<file path="src/rtl/restoring_divider_pkg.sv">
// Shared definitions for the restoring divider: FSM state encodings.
package restoring_divider_pkg;

   typedef enum logic [1:0] {
      IDLE = 2'd0,
      RUN  = 2'd1,
      DONE = 2'd2
   } state_t;

endpackage

</file>
<file path="src/rtl/restoring_divider_addsub_ripple.sv">
// Parameterised ripple-carry adder/subtractor built from one-bit slices.
// select=1 inverts b so that a + ~b + cin gives a - b when cin=1; cout=1 then means no borrow.
module addsub_ripple #(
   parameter int WIDTH = 8
) (
   input  logic [WIDTH-1:0] a,
   input  logic [WIDTH-1:0] b,
   input  logic             select,
   input  logic             cin,
   output logic [WIDTH-1:0] sum,
   output logic             cout
);

   logic [WIDTH:0]   carry;
   logic [WIDTH-1:0] b_eff;

   assign carry[0] = cin;
   assign b_eff    = b ^ {WIDTH{select}};

   for (genvar i = 0; i < WIDTH; i++) begin : g_slice
      assign sum[i]     = a[i] ^ b_eff[i] ^ carry[i];
      assign carry[i+1] = (a[i] & b_eff[i]) | (carry[i] & (a[i] ^ b_eff[i]));
   end

   assign cout = carry[WIDTH];

endmodule

</file>
<file path="src/rtl/restoring_divider.sv">
// Multi-cycle unsigned restoring divider, one quotient bit per cycle, MSB first.
// Optional macro DIVIDER_ZERO_CHECK_EN short-circuits a zero divisor straight to DONE.
module restoring_divider
   import restoring_divider_pkg::*;
#(
   parameter int WIDTH = 8
) (
   input  logic             clk,
   input  logic             rst,
   input  logic             start,
   input  logic [WIDTH-1:0] dividend,
   input  logic [WIDTH-1:0] divisor,
   output logic             busy,
   output logic             done,
   output logic [WIDTH-1:0] quotient,
   output logic [WIDTH-1:0] remainder,
   output logic             div_by_zero
);

   localparam int CNT_W = $clog2(WIDTH + 1);

   state_t           state;
   logic [CNT_W-1:0] cnt;
   logic [WIDTH-1:0] rem, dvd, dsr, q_sh;
   logic [WIDTH:0]   shifted, trial;
   logic             no_borrow, take, accept;
   logic [WIDTH-1:0] rem_next, q_next;

   assign accept  = start && (state == IDLE || state == DONE);
   assign shifted = {rem, dvd[WIDTH-1]};

   addsub_ripple #(.WIDTH(WIDTH + 1)) u_trial (
      .a      (shifted),
      .b      ({1'b0, dsr}),
      .select (1'b1),
      .cin    (1'b1),
      .sum    (trial),
      .cout   (no_borrow)
   );

   // The partial remainder stays below the divisor, so trial[WIDTH] is clear whenever there is no borrow.
   assign take     = no_borrow & ~trial[WIDTH];
   assign rem_next = take ? trial[WIDTH-1:0] : shifted[WIDTH-1:0];
   assign q_next   = {q_sh[WIDTH-2:0], take};

   always_ff @(posedge clk) begin
      if (accept) begin
         dvd  <= dividend;
         dsr  <= divisor;
         rem  <= '0;
         q_sh <= '0;
      end else if (state == RUN) begin
         dvd  <= {dvd[WIDTH-2:0], 1'b0};
         rem  <= rem_next;
         q_sh <= q_next;
      end
   end

`ifndef DIVIDER_ZERO_CHECK_EN
   assign div_by_zero = 1'b0;
`endif

   always_ff @(posedge clk) begin
      if (rst) begin
         state       <= IDLE;
         cnt         <= '0;
         busy        <= 1'b0;
         done        <= 1'b0;
         quotient    <= '0;
         remainder   <= '0;
`ifdef DIVIDER_ZERO_CHECK_EN
         div_by_zero <= 1'b0;
`endif
      end else begin
         case (state)
            IDLE, DONE: begin
               done <= 1'b0;
               if (start) begin
`ifdef DIVIDER_ZERO_CHECK_EN
                  if (divisor == '0) begin
                     state       <= DONE;
                     busy        <= 1'b0;
                     done        <= 1'b1;
                     quotient    <= '1;
                     remainder   <= dividend;
                     div_by_zero <= 1'b1;
                  end else begin
                     state <= RUN;
                     cnt   <= CNT_W'(WIDTH);
                     busy  <= 1'b1;
                  end
`else
                  state <= RUN;
                  cnt   <= CNT_W'(WIDTH);
                  busy  <= 1'b1;
`endif
               end else begin
                  state <= IDLE;
                  busy  <= 1'b0;
               end
            end
            RUN: begin
               cnt <= cnt - CNT_W'(1);
               if (cnt == CNT_W'(1)) begin
                  state       <= DONE;
                  busy        <= 1'b0;
                  done        <= 1'b1;
                  quotient    <= q_next;
                  remainder   <= rem_next;
`ifdef DIVIDER_ZERO_CHECK_EN
                  div_by_zero <= 1'b0;
`endif
               end
            end
            default: begin
               state <= IDLE;
               busy  <= 1'b0;
               done  <= 1'b0;
            end
         endcase
      end
   end

endmodule

</file>
<file path="config.mk">
export PLATFORM = asap7
export DESIGN_NAME = restoring_divider
export DESIGN_NICKNAME = d
export VERILOG_FILES = /design/src/rtl/restoring_divider_pkg.sv /design/src/rtl/restoring_divider_addsub_ripple.sv /design/src/rtl/restoring_divider.sv
export SDC_FILE = /design/constraint.sdc
export NUM_CORES = 1
export LEC_CHECK = 0
export BUFFER_PORTS_ARGS = -buffer_cell BUFx4_ASAP7_75t_R
export CORE_MARGIN = 0.5
export CORE_UTILIZATION = 49
export CORNER = TC
export CTS_BUF_LIST = BUFx16f_ASAP7_75t_R
export DETAILED_ROUTE_END_ITERATION = 8
export PLACE_DENSITY = 0.69
export SYNTH_ARGS = -nofsm -noshare
export SYNTH_HDL_FRONTEND = slang
export SYNTH_HIERARCHICAL = 1
export SYNTH_MINIMUM_KEEP_SIZE = 0
export SYNTH_SLANG_ARGS = --single-unit
export TNS_END_PERCENT = 30
</file>
<file path="constraint.sdc">
# times in ps, capacitances in fF
create_clock -name clk -period 1250 [get_ports clk]
set_input_delay 62.5 -clock clk [delete_from_list [all_inputs] [get_ports clk]]
set_output_delay 62.5 -clock clk [all_outputs]
set_load 5 [all_outputs]
</file>
==> results of run 1 <==
sequential cells by signal, indices dropped and copies added, names as in the netlist:
name and count:
done 1, q_sh 7, remainder 8, quotient 8
rem 8, cnt 4, dvd 8, dsr 8
state 2
worst reg2reg max path: stages (launching register included):
cell	delay, ps
DFFHQNx1	48
INVx1	18
XNOR2x1	27
FAx1	28
FAx1	31
INVx1	20
FAx1	26
INVx1	19
FAx1	25
INVx1	19
FAx1	27
INVx1	20
FAx1	26
INVx1	19
FAx1	25
INVx1	20
FAx1	37
FAx1	91
INVx1	36
NAND2x1	66
OAI21x1	30
OAI22x1	19
final timing paths:
kind / startpoint / slack, ps / endpoint
worst max-delay path: dsr[0] / 553 / rem[4]
worst min-delay path: dividend[6] / 50 / dvd[6]
worst max register to register: dsr[0] / 553 / rem[4]
worst min register to register: dvd[3] / 52 / dvd[3]
power groups by stage:
stage / Combinational (mW) / Sequential (mW) / Clock, mW
floorplan: 0.0345 / 0.0647 / 0
global placement: 0.0375 / 0.0654 / 0
detailed placement: 0.0377 / 0.0654 / 0
CTS: 0.0379 / 0.0641 / 0.0503
global route: 0.0399 / 0.0643 / 0.0514
finish: 0.0377 / 0.0640 / 0.0495
per-layer routing:
metal  GRT usage  share of wire
M7             0              0
M6             0              0
M5        0.0221          0.027
M4        0.0196          0.070
M3         0.138           0.46
M2         0.192           0.44
cells in the final DEF, fill, tap and decap left out, drive strengths merged, types with 5 or more instances in the layout:
master  count
OR3         8
DFFHQN     54
AO21       19
OA211      17
OAI22       8
NAND2      17
OAI21       8
AND2       13
BUF        41
XOR2        7
AOI211     10
AOI21       7
INV        69
AND3       12
AO32        5
FA          9
area by class of cell:
| cell class | instances | share of cell area |
|---|---|---|
| clock buffers | 5 | 0.0364 |
| flip-flops and latches | 54 | 0.357 |
| multi-input cells | 150 | 0.399 |
| inverters | 67 | 0.0665 |
| repair buffers | 36 | 0.0834 |
| tie cells | 4 | 0.00397 |
| clock inverters | 3 | 0.0112 |
| well taps | 64 | 0.0423 |
kinds of logic (layout without fill, tap and decap cells):
logic type	Yosys count	count (layout)	synth area share
xor gates and xnor gates	9	9	0.0413
buffers and inverters	84	111	0.123
AOI/OAI and AO/OA	78	78	0.246
adders and majority gates	9	9	0.0482
other	2	4	0.00230
DFF	54	54	0.413
and+or+nand+nor	54	54	0.125
==> impl_results.md, run 1 <==
* Final Skew at 3.25 ps
* CTS clk-pin slew, worst paths at 14 ps
* Largest net degree at the start of global routing at 22
* Hpwl dp at 412 um
* Gate power share at 0.249
* Wl on M2 at 246 um
* Cell Count, Final, Fillers Out at 383
* Final core utilization at 0.583
* Netlist cell types at 27
* Post-Syn Area at 38.1 sq um
* Net Sw Frac at 0.302
* Final min period at 697 ps
* Most frequent cell after synthesis: INVx1
* # IOs at 38
* M4 WL post-DR at 39 um
* R2R depth at 21
* Multi-input logic area at 17.6 sq um
* Vias per inst at 6.03
* Slew Limit Fails at 0
* ANT cells at 0
* Worst setup SP type: flop
* Final Setup Violations at 0
* Placed cell area at 42.0 sq um
* Top cells by area, synth: DFFHQNx1, INVx1, OA211x2
* Resized Gates After CTS at 0
* Worst Slack Setup Final at 553 ps
* # clock sinks at 54
* Placed instance count at 375
* CTS Root Cell: BUFx16f
* GPL Wtd Cong at 0.532
* Critical Path Fanout Max at 10
* Finished Cell Area at 44.1 sq um
* Ys flop type: DFFHQNx1
* Asr flop ratio synth at 0
* Status: completed
* P_leak at 37.7 nW
* Setup bufs post-CTS at 0
* #FFs+latches synth at 54
* Cell mode on critical path: FAx1
* Switching power at 0.0456 mW
* DRC Markers at 0
* Routed wl M3 at 254 um
* P&R area growth vs syn at 15.6%
* TritonCTS clock tree: built
* Vias in the first global route at 2,219
* Mean Syn Cell Area at 0.131 sq um
* Area of the die at 96.4 sq um
* Worst-margin pin slew at 169 ps
* Max H-tree Level at 2
* Total CTS buffers at 5
* Number of I/O port buffers at 36
* Required time worst endpoint at 1270 ps
* Kind of end point of the critical path: flop
* Clk buf depth at 2
* Critical path's top delay family: adder cells
* Initial Util at 0.504
* Vias at 2,310
* Core Box Area at 75.6 sq um
* CP Data Arrival Time at 717 ps
* Rows at 32
* Tcrit/Tclk final at 0.557
* Skew-Pair Late Insertion Delay at 42 ps
* Routed WL per cell at 1.45 um
* Worst path depth at 21
* Crit-path cells: INVx1, XNOR2x1, FAx1, FAx1, INVx1, FAx1, INVx1, FAx1, INVx1, FAx1, INVx1, FAx1, INVx1, FAx1, INVx1, FAx1, FAx1, INVx1, NAND2x1, OAI21x1, OAI22x1
* GRT overflow at 0
* Cell taking the most area after synthesis: DFFHQNx1
* Tot GR Track Use at 0.0758
* Clock power share at 0.327
* Yosys top cell area share at 0.413
* Final #Nets at 346
* Cells after synthesis at 290
* DR pass1 iterations at 3
* Cell with the largest stage delay on the worst path: FAx1
* Total power at 0.151 mW
* Register area at 15.7 sq um
* Sequential share of the synthesized area at 0.413
* Pwr dens at 3430 nW/um^2
* Filler cells at 390
* Chip width at 9.82 um
* Hold/Removal Path Class: primary input to flop
* Hold WS at 49.6 ps
* Internal power at 0.106 mW
* Initial DRC count at 56
* RSZ-0062 raised after global routing: no
* Final Hold Vio Count at 0
* Top cells by count, synth: INVx1, DFFHQNx1, AO21x1, NAND2x1, OA211x2
* Rel. slew slack at 0.472
* Sequential share of power at 0.423
* DRT Wirelength at 555 um
* Max Fclk at 1.44 GHz
* First-pass GRT wire length at 968 um
* Pre-CTS setup slack at 559 ps
* Crit path buf inv count at 8
* Setup TNS Final at 0 ps
* Share of cells above drive strength 1 at 0.238
* Crit path largest cell delay at 90 ps
* YS warnings at 33
* Maximum VDD drop at 1.21 mV
* Post-CTS Hold Fix Bufs at 0
* # Max-Cap Violations at 0
* Die Height at 9.82 um
* Detail Route Antenna Nets at 0
* Hold path cells at 2
* Crit Path Class: flop to flop
(Power assumes the default switching activity.)
==> inputs of run 2 (changes only) <==
- ABC_AREA: unset -> 1
- PLACE_DENSITY: 0.69 -> 0.71
- clock period: 1250 -> 600 ps (I/O delays scaled with it)
==> run 2 against run 1 <==
Cell count grew 12%. Setup slack lost 540 ps. Via count is 4.0% higher. Sequential power rose by 110%. Global-route usage decreased by 0.44 points. Die area grew 12%. Synthesized cell count rose by 12%. Clock skew rose by 0.12 ps. Fmax increased by 19%. Cell area increased by 12%. Synthesized area up 13%. Critical endpoint is now remainder[4]. Highest routed layer unchanged.
==> impl_results.md, run 2 <==
* Most frequent cell after synthesis: INVx1
* Number of I/O port buffers at 36 (unchanged)
* Post-CTS Hold Fix Bufs at 0 (unchanged)
* Sequential share of power at 0.408 (-0.015)
* Share of cells above drive strength 1 at 0.316 (+0.0775)
* P_leak at 43.7 nW (+16%)
* Kind of end point of the critical path: flop
* Area of the die at 108 sq um (+12%)
* Clock power share at 0.309 (-0.018)
* Post-Syn Area at 43.2 sq um (+13%)
* Placed cell area at 47.6 sq um (+13%)
* GPL Wtd Cong at 0.514 (-3.4%)
* Rows at 34 (+6.3%)
* Max Fclk at 1.70 GHz (+19%)
* Most common cell after layout, fill and taps aside: INVx1
* Cell taking the most area after synthesis: DFFHQNx1
* Total CTS buffers at 5 (unchanged)
* Ys flop type: DFFHQNx1
* Net Sw Frac at 0.311 (+0.00962)
* # IOs at 38 (unchanged)
* Final Skew at 3.37 ps (+0.123 ps)
* CP endpoint: remainder[4]
* DRC Markers at 0 (unchanged)
* ANT cells at 0 (unchanged)
* Mean Syn Cell Area at 0.132 sq um (+0.80%)
* Commonest non-fill, non-tap cells in the layout: INVx1, DFFHQNx1, BUFx4
* R2R depth at 23 (+9.5%)
* P&R area growth vs syn at 14.6%
* Vias at 2,403 (+4.0%)
* Initial DRC count at 100 (+79%)
* Final #Nets at 388 (+12%)
* Netlist cell types at 34 (+26%)
* Crit Path Class: flop to flop
* RSZ-0062 raised after global routing: yes
* DRT Wirelength at 563 um (+1.4%)
* Clk buf depth at 2 (unchanged)
* CTS Root Cell: BUFx16f
* TritonCTS clock tree: built
* Final min period at 587 ps (-110 ps)
* Crit. Startpoint: dsr[0]
* Vias per inst at 5.60 (-7.1%)
* Internal power at 0.227 mW (+110%)
* Routed wl M3 at 263 um (+3.5%)
* GRT overflow at 0 (unchanged)
* CP Data Arrival Time at 616 ps (-101 ps)
* DR pass1 iterations at 2 (-1)
* Gate power share at 0.282 (+0.033)
* Worst-margin pin slew at 170 ps (+0.859 ps)
* Maximum VDD drop at 3.27 mV (+170%)
* Wl on M2 at 256 um (+4.1%)
* Routed WL per cell at 1.31 um (-9.4%)
* Tot GR Track Use at 0.0714 (-0.00445)
* # clock sinks at 54 (unchanged)
* CTS clk-pin slew, worst paths at 15 ps (about the same)
* Chip width at 10.4 um (+5.8%)
* Critical Path Fanout Max at 5 (-5)
* Yosys top cell area share at 0.365 (-0.0485)
* Top cells by area, synth: DFFHQNx1, OAI21x1, INVx1
* Final Hold Vio Count at 0 (unchanged)
* Pwr dens at 6660 nW/um^2 (+94%)
* Cells after synthesis at 326 (+12%)
* Max H-tree Level at 2 (unchanged)
* YS warnings at 33 (unchanged)
* # Max-Cap Violations at 0 (unchanged)
* Rel. slew slack at 0.469 (-0.00269)
* Tcrit/Tclk final at 0.978 (+0.421)
* First-pass GRT wire length at 1040 um (+7.0%)
* R2R Setup Slk at 13 ps (-540 ps)
* Asr flop ratio synth at 0 (unchanged)
* Core Box Area at 85.8 sq um (+13%)
* Initial Util at 0.504 (-0.000672)
* Top cells by count, synth: INVx1, DFFHQNx1, OAI21x1, NAND2x1
* Worst setup SP type: flop
* Die Height at 10.4 um (+5.8%)
* Slew Limit Fails at 0 (unchanged)
* Cell Count, Final, Fillers Out at 429 (+12%)
* Final Setup Violations at 0 (unchanged)
* RR Endpoint: remainder[4]
* #FFs+latches synth at 54 (unchanged)
* Placed instance count at 421 (+12%)
* Switching power at 0.103 mW (+120%)
* Status: completed
* Detail Route Antenna Nets at 0 (unchanged)
* Hpwl dp at 418 um (+1.5%)
* Final core utilization at 0.577 (-0.00596)
* Finished Cell Area at 49.5 sq um (+12%)
* Largest net degree at the start of global routing at 34 (+55%)
* Critical R2R Launch: dsr[0]
* Required time worst endpoint at 629 ps (-641 ps)
* Sequential share of the synthesized area at 0.365 (-0.0485)
* Hold/Removal Path Class: primary input to flop
* Vias in the first global route at 2,397 (+8.0%)
* Skew-Pair Late Insertion Delay at 42 ps (about the same)
* M4 WL post-DR at 32 um (-18%)
[run 2: cell count changes in the layout (fill, tap and decap cells not counted), sizes merged, moves of 7 or more]
cell    previous run  this run
NOR2               2        28
OAI21              8        27
OA211             17         2
OA21               2        15
NAND3              0        10
AOI211            10         1
OAI22              8         0
BUF               41        48
[run 2: power by group through the flow]
stage	sequential [mW]	clock, mW	combinational [mW]
after floorplan	0.136	0	0.0833
after global placement	0.137	0	0.0927
after detailed placement	0.138	0	0.0934
after CTS	0.135	0.103	0.0936
after global routing	0.135	0.105	0.0983
final	0.135	0.102	0.0930
[run 2: repair_timing]
action | 4_1_cts | 5_1_grt
resized for setup | 2 | 1
setup endpoints to repair | 17 | 18
setup buffers | 0 | 0
pin swaps | 13 | 3
cloned | 0 | 0
[run 2: per-stage QoR]
step                      total power, mW  setup slack [ps]  hold slack, ps  setup TNS [ps]
final                               0.329              13.3            12.7               0
after global routing                0.339             -25.1            13.1            -318
after CTS                           0.331              3.20            13.8               0
after detailed placement            0.231             -28.9            56.6            -392
after global placement              0.230             -16.9            55.1            -191
after floorplan                     0.220              3.52            38.3               0
[run 2: routing by layer]
metal  vias to the layer above  GRT usage  share of wire
M7                           -          0              0
M6                           0          0              0
M5                           0     0.0186          0.018
M4                          13     0.0183          0.057
M3                          71      0.137           0.47
M2                        1279      0.174           0.45
M1                        1040          -              -
[run 2: worst max-delay path: stages (launching register included)]
cell	delay, ps
DFFHQNx1	53
INVx2	14
XNOR2x1	26
FAx1	27
FAx1	27
INVx1	18
FAx1	22
INVx1	17
FAx1	22
INVx1	17
FAx1	22
INVx1	17
FAx1	22
INVx1	17
FAx1	23
INVx1	18
FAx1	30
FAx1	61
BUFx8	37
BUFx6f	21
OAI21x1	11
NAND2x1	20
OAI21x1	16
NOR2x2	13
[run 2: logic make-up after synthesis]
kind of cell | after synthesis | share of synthesized area
compound gates | 74 | 0.196
xor+xnor | 9 | 0.0365
other cells | 2 | 0.00203
buf+inv | 83 | 0.116
simple gates | 95 | 0.242
fa+ha+maj | 9 | 0.0425
flops | 54 | 0.365
[run 2: cell type report]
| cell class | count | area [sq um] |
|---|---|---|
| tie | 4 | 0.175 |
| inverter | 65 | 2.97 |
| sequential | 54 | 15.7 |
| multi-input combinational | 187 | 22.3 |
| fill | 439 | 36.3 |
| clock buffer | 5 | 1.60 |
| tap | 68 | 1.98 |
| clock inverter | 3 | 0.248 |
| timing repair buffer | 43 | 4.43 |
[run 2: how the worst min path moves through the flow]
stage | startpoint | to | slack, ps | depth (start not counted)
finish | rst | quotient[0] | 13 | 2
global route | rst | quotient[0] | 13 | 2
CTS | rst | cnt[0] | 14 | 2
detailed placement | dvd[6] | dvd[6] | 57 | 1
global placement | dvd[6] | dvd[6] | 55 | 1
floorplan | dividend[2] | dvd[2] | 38 | 2
==> inputs of run 3 (changes only) <==
- PLACE_DENSITY: 0.71 -> 0.68
- clock period: 600 -> 722 ps (I/O delays scaled with it)
==> run 3 against run 2 <==
Sequential share of layout area up 0.34 points. Setup slack better by 69 ps. Combinational power down 21%. Largest power group unchanged. Clock skew about the same. Critical path type unchanged. Global-route usage down 0.18 points. Non-clock buffer count down 5. Clock power down 12%. Core utilization down 0.61 points. Sequential power down 17%. Flip-flop and latch count unchanged. Fmax down 8.3%. Highest routed layer unchanged.
==> impl_results.md, run 3 (same netlist as run 2, synthesis figures left out) <==
* Rows at 34 (unchanged)
* Tcrit/Tclk final at 0.887 (-0.0913)
* Vias in the first global route at 2,291 (-4.4%)
* Final Skew at 3.37 ps (+0.00155 ps)
* Hpwl dp at 408 um (-2.4%)
* RSZ-0062 raised after global routing: no
* Filler cells at 448 (+2.1%)
* Max Fclk at 1.56 GHz (-8.3%)
* Clock power share at 0.325 (+0.016)
* P&R area growth vs syn at 13.4%
* Clk buf depth at 2 (unchanged)
* Sequential share of power at 0.406 (-0.002)
* Crit path largest cell delay at 78 ps (+17 ps)
* P_leak at 43.1 nW (-1.3%)
* Hold-critical path endpoint: cnt[2]
* Required time worst endpoint at 751 ps (+122 ps)
* Hold path cells at 2 (unchanged)
* Hold/Removal Path Class: primary input to flop
* GPL Wtd Cong at 0.498 (-3.1%)
* Gate power share at 0.268 (-0.014)
* R2R Setup Slk at 82 ps (+69 ps)
* Setup bufs post-CTS at 0 (unchanged)
* Final #Nets at 383 (-1.3%)
* Largest net degree at the start of global routing at 34 (unchanged)
* Switching power at 0.0818 mW (-20%)
* Number of I/O port buffers at 36 (unchanged)
* Area of the die at 108 sq um (unchanged)
* Hold_sp: rst
* Critical path's top delay family: adder cells
* Resized Gates After CTS at 0 (-2)
* Internal power at 0.194 mW (-15%)
* Vias at 2,434 (+1.3%)
* Tot GR Track Use at 0.0695 (-0.00183)
* Crit-path cells: INVx1, XNOR2x1, FAx1, FAx1, INVx1, FAx1, INVx1, FAx1, INVx1, FAx1, INVx1, FAx1, INVx1, FAx1, INVx1, FAx1, FAx1, BUFx3, NOR2x1, OA21x2, OA21x2
* R2R depth at 21 (-8.7%)
* DRC Markers at 0 (unchanged)
* Slew Limit Fails at 0 (unchanged)
* Hold WS at 20.1 ps (+7.32 ps)
* CTS Root Cell: BUFx16f
* M4 WL post-DR at 34 um (+6.3%)
* DRT Wirelength at 561 um (-0.36%)
* Commonest non-fill, non-tap cells in the layout: INVx1, DFFHQNx1, BUFx4
* RR Endpoint: q_sh[0]
* Net Sw Frac at 0.297 (-0.0144)
* Maximum VDD drop at 1.79 mV (-45%)
* Worst Slack Setup Final at 81.9 ps (+68.6 ps)
* Rel. slew slack at 0.477 (+0.00817)
* Final min period at 640 ps (+53.4 ps)
* First-pass GRT wire length at 986 um (-4.8%)
* Post-CTS Hold Fix Bufs at 0 (unchanged)
* Detail Route Antenna Nets at 0 (unchanged)
* TritonCTS clock tree: built
* # IOs at 38 (unchanged)
* Placed cell area at 47.0 sq um (-1.2%)
* GRT overflow at 0 (unchanged)
* Chip width at 10.4 um (unchanged)
* Pre-CTS setup slack at 75.2 ps (+104 ps)
* Worst setup SP type: flop
* Pwr dens at 5620 nW/um^2 (-16%)
* Worst-margin pin slew at 167 ps (-2.61 ps)
* Kind of end point of the critical path: flop
* Cell with the largest stage delay on the worst path: FAx1
* Critical R2R Launch: dsr[0]
* # Max-Cap Violations at 0 (unchanged)
* Vias per inst at 5.75 (+2.7%)
* # clock sinks at 54 (unchanged)
* Routed WL per cell at 1.33 um (+1.1%)
* Max H-tree Level at 2 (unchanged)
* Skew-Pair Late Insertion Delay at 41 ps (about the same)
* Finished Cell Area at 49.0 sq um (-1.1%)
* Total CTS buffers at 5 (unchanged)
* CTS clk-pin slew, worst paths at 13 ps (-2 ps)
* Cell mode on critical path: FAx1
* Initial DRC count at 63 (-37%)
* Critical Path Fanout Max at 9 (+4)
* Multi-input logic area at 22.3 sq um (unchanged)
* Final core utilization at 0.571 (-0.00612)
* Wl on M2 at 253 um (-1.2%)
* Setup TNS Final at 0 ps (unchanged)
* Final Hold Vio Count at 0 (unchanged)
* Most common cell after layout, fill and taps aside: INVx1
* Final Setup Violations at 0 (unchanged)
* DR pass1 iterations at 3 (+1)
* Crit Path Class: flop to flop
* CP Data Arrival Time at 669 ps (+53 ps)
* Crit path buf inv count at 8 (-1)
* Routed wl M3 at 259 um (-1.5%)
* Register area at 15.7 sq um (unchanged)
* Status: completed
* Die Height at 10.4 um (unchanged)
* Share of cells above drive strength 1 at 0.299 (-0.0172)
* Core Box Area at 85.8 sq um (unchanged)
* Initial Util at 0.504 (unchanged)
* ANT cells at 0 (unchanged)
-- run 3: stage by stage --
stage,instances,total power [mW]
floorplan,328,0.182
global placement,416,0.188
detailed placement,416,0.188
CTS,423,0.277
global route,423,0.284
finish,423,0.275
-- run 3: layout make-up --
cell class                 instances  area share
timing repair buffer              38      0.0786
inverter                          65      0.0595
tie                                4     0.00357
sequential                        54       0.322
multi-input combinational        187       0.456
clock inverter                     1    0.000893
clock buffer                       6      0.0393
tap                               68      0.0405
-- run 3: how the worst max path moves through the flow --
| stage | startpoint | to | slack [ps] | depth (start not counted) |
|---|---|---|---|---|
| 2_1_floorplan | dsr[0] | remainder[5] | 102 | 23 |
| 3_3_place_gp | dsr[0] | remainder[4] | 85 | 22 |
| 3_5_place_dp | dsr[0] | q_sh[0] | 75 | 21 |
| 4_1_cts | dsr[0] | remainder[4] | 77 | 22 |
| 5_1_grt | dsr[0] | remainder[3] | 48 | 22 |
| 6_report | dsr[0] | q_sh[0] | 82 | 21 |
-- run 3: power groups by stage --
stage	combinational, mW	clock (mW)	sequential [mW]
2_1_floorplan	0.0689	0	0.113
4_1_cts	0.0745	0.0905	0.112
3_3_place_gp	0.0737	0	0.114
5_1_grt	0.0780	0.0934	0.113
6_report	0.0739	0.0896	0.112
3_5_place_dp	0.0741	0	0.114
-- run 3: worst register-to-register path, delay by kind of cell, from the launching register on --
| family | cells | stage delay [ps] |
|---|---|---|
| xor+xnor | 1 | 26 |
| simple gates | 1 | 23 |
| flops | 1 | 48 |
| buf+inv | 8 | 181 |
| compound gates | 2 | 48 |
| fa+ha+maj | 9 | 302 |
-- run 3: metal layers --
metal | GRT usage | vias to the layer above | part of all wire
M1 | - | 1029 | -
M2 | 0.174 | 1295 | 0.45
M3 | 0.124 | 93 | 0.46
M4 | 0.0198 | 17 | 0.061
M5 | 0.0244 | 0 | 0.023
M6 | 0 | 0 | 0
M7 | 0 | - | 0
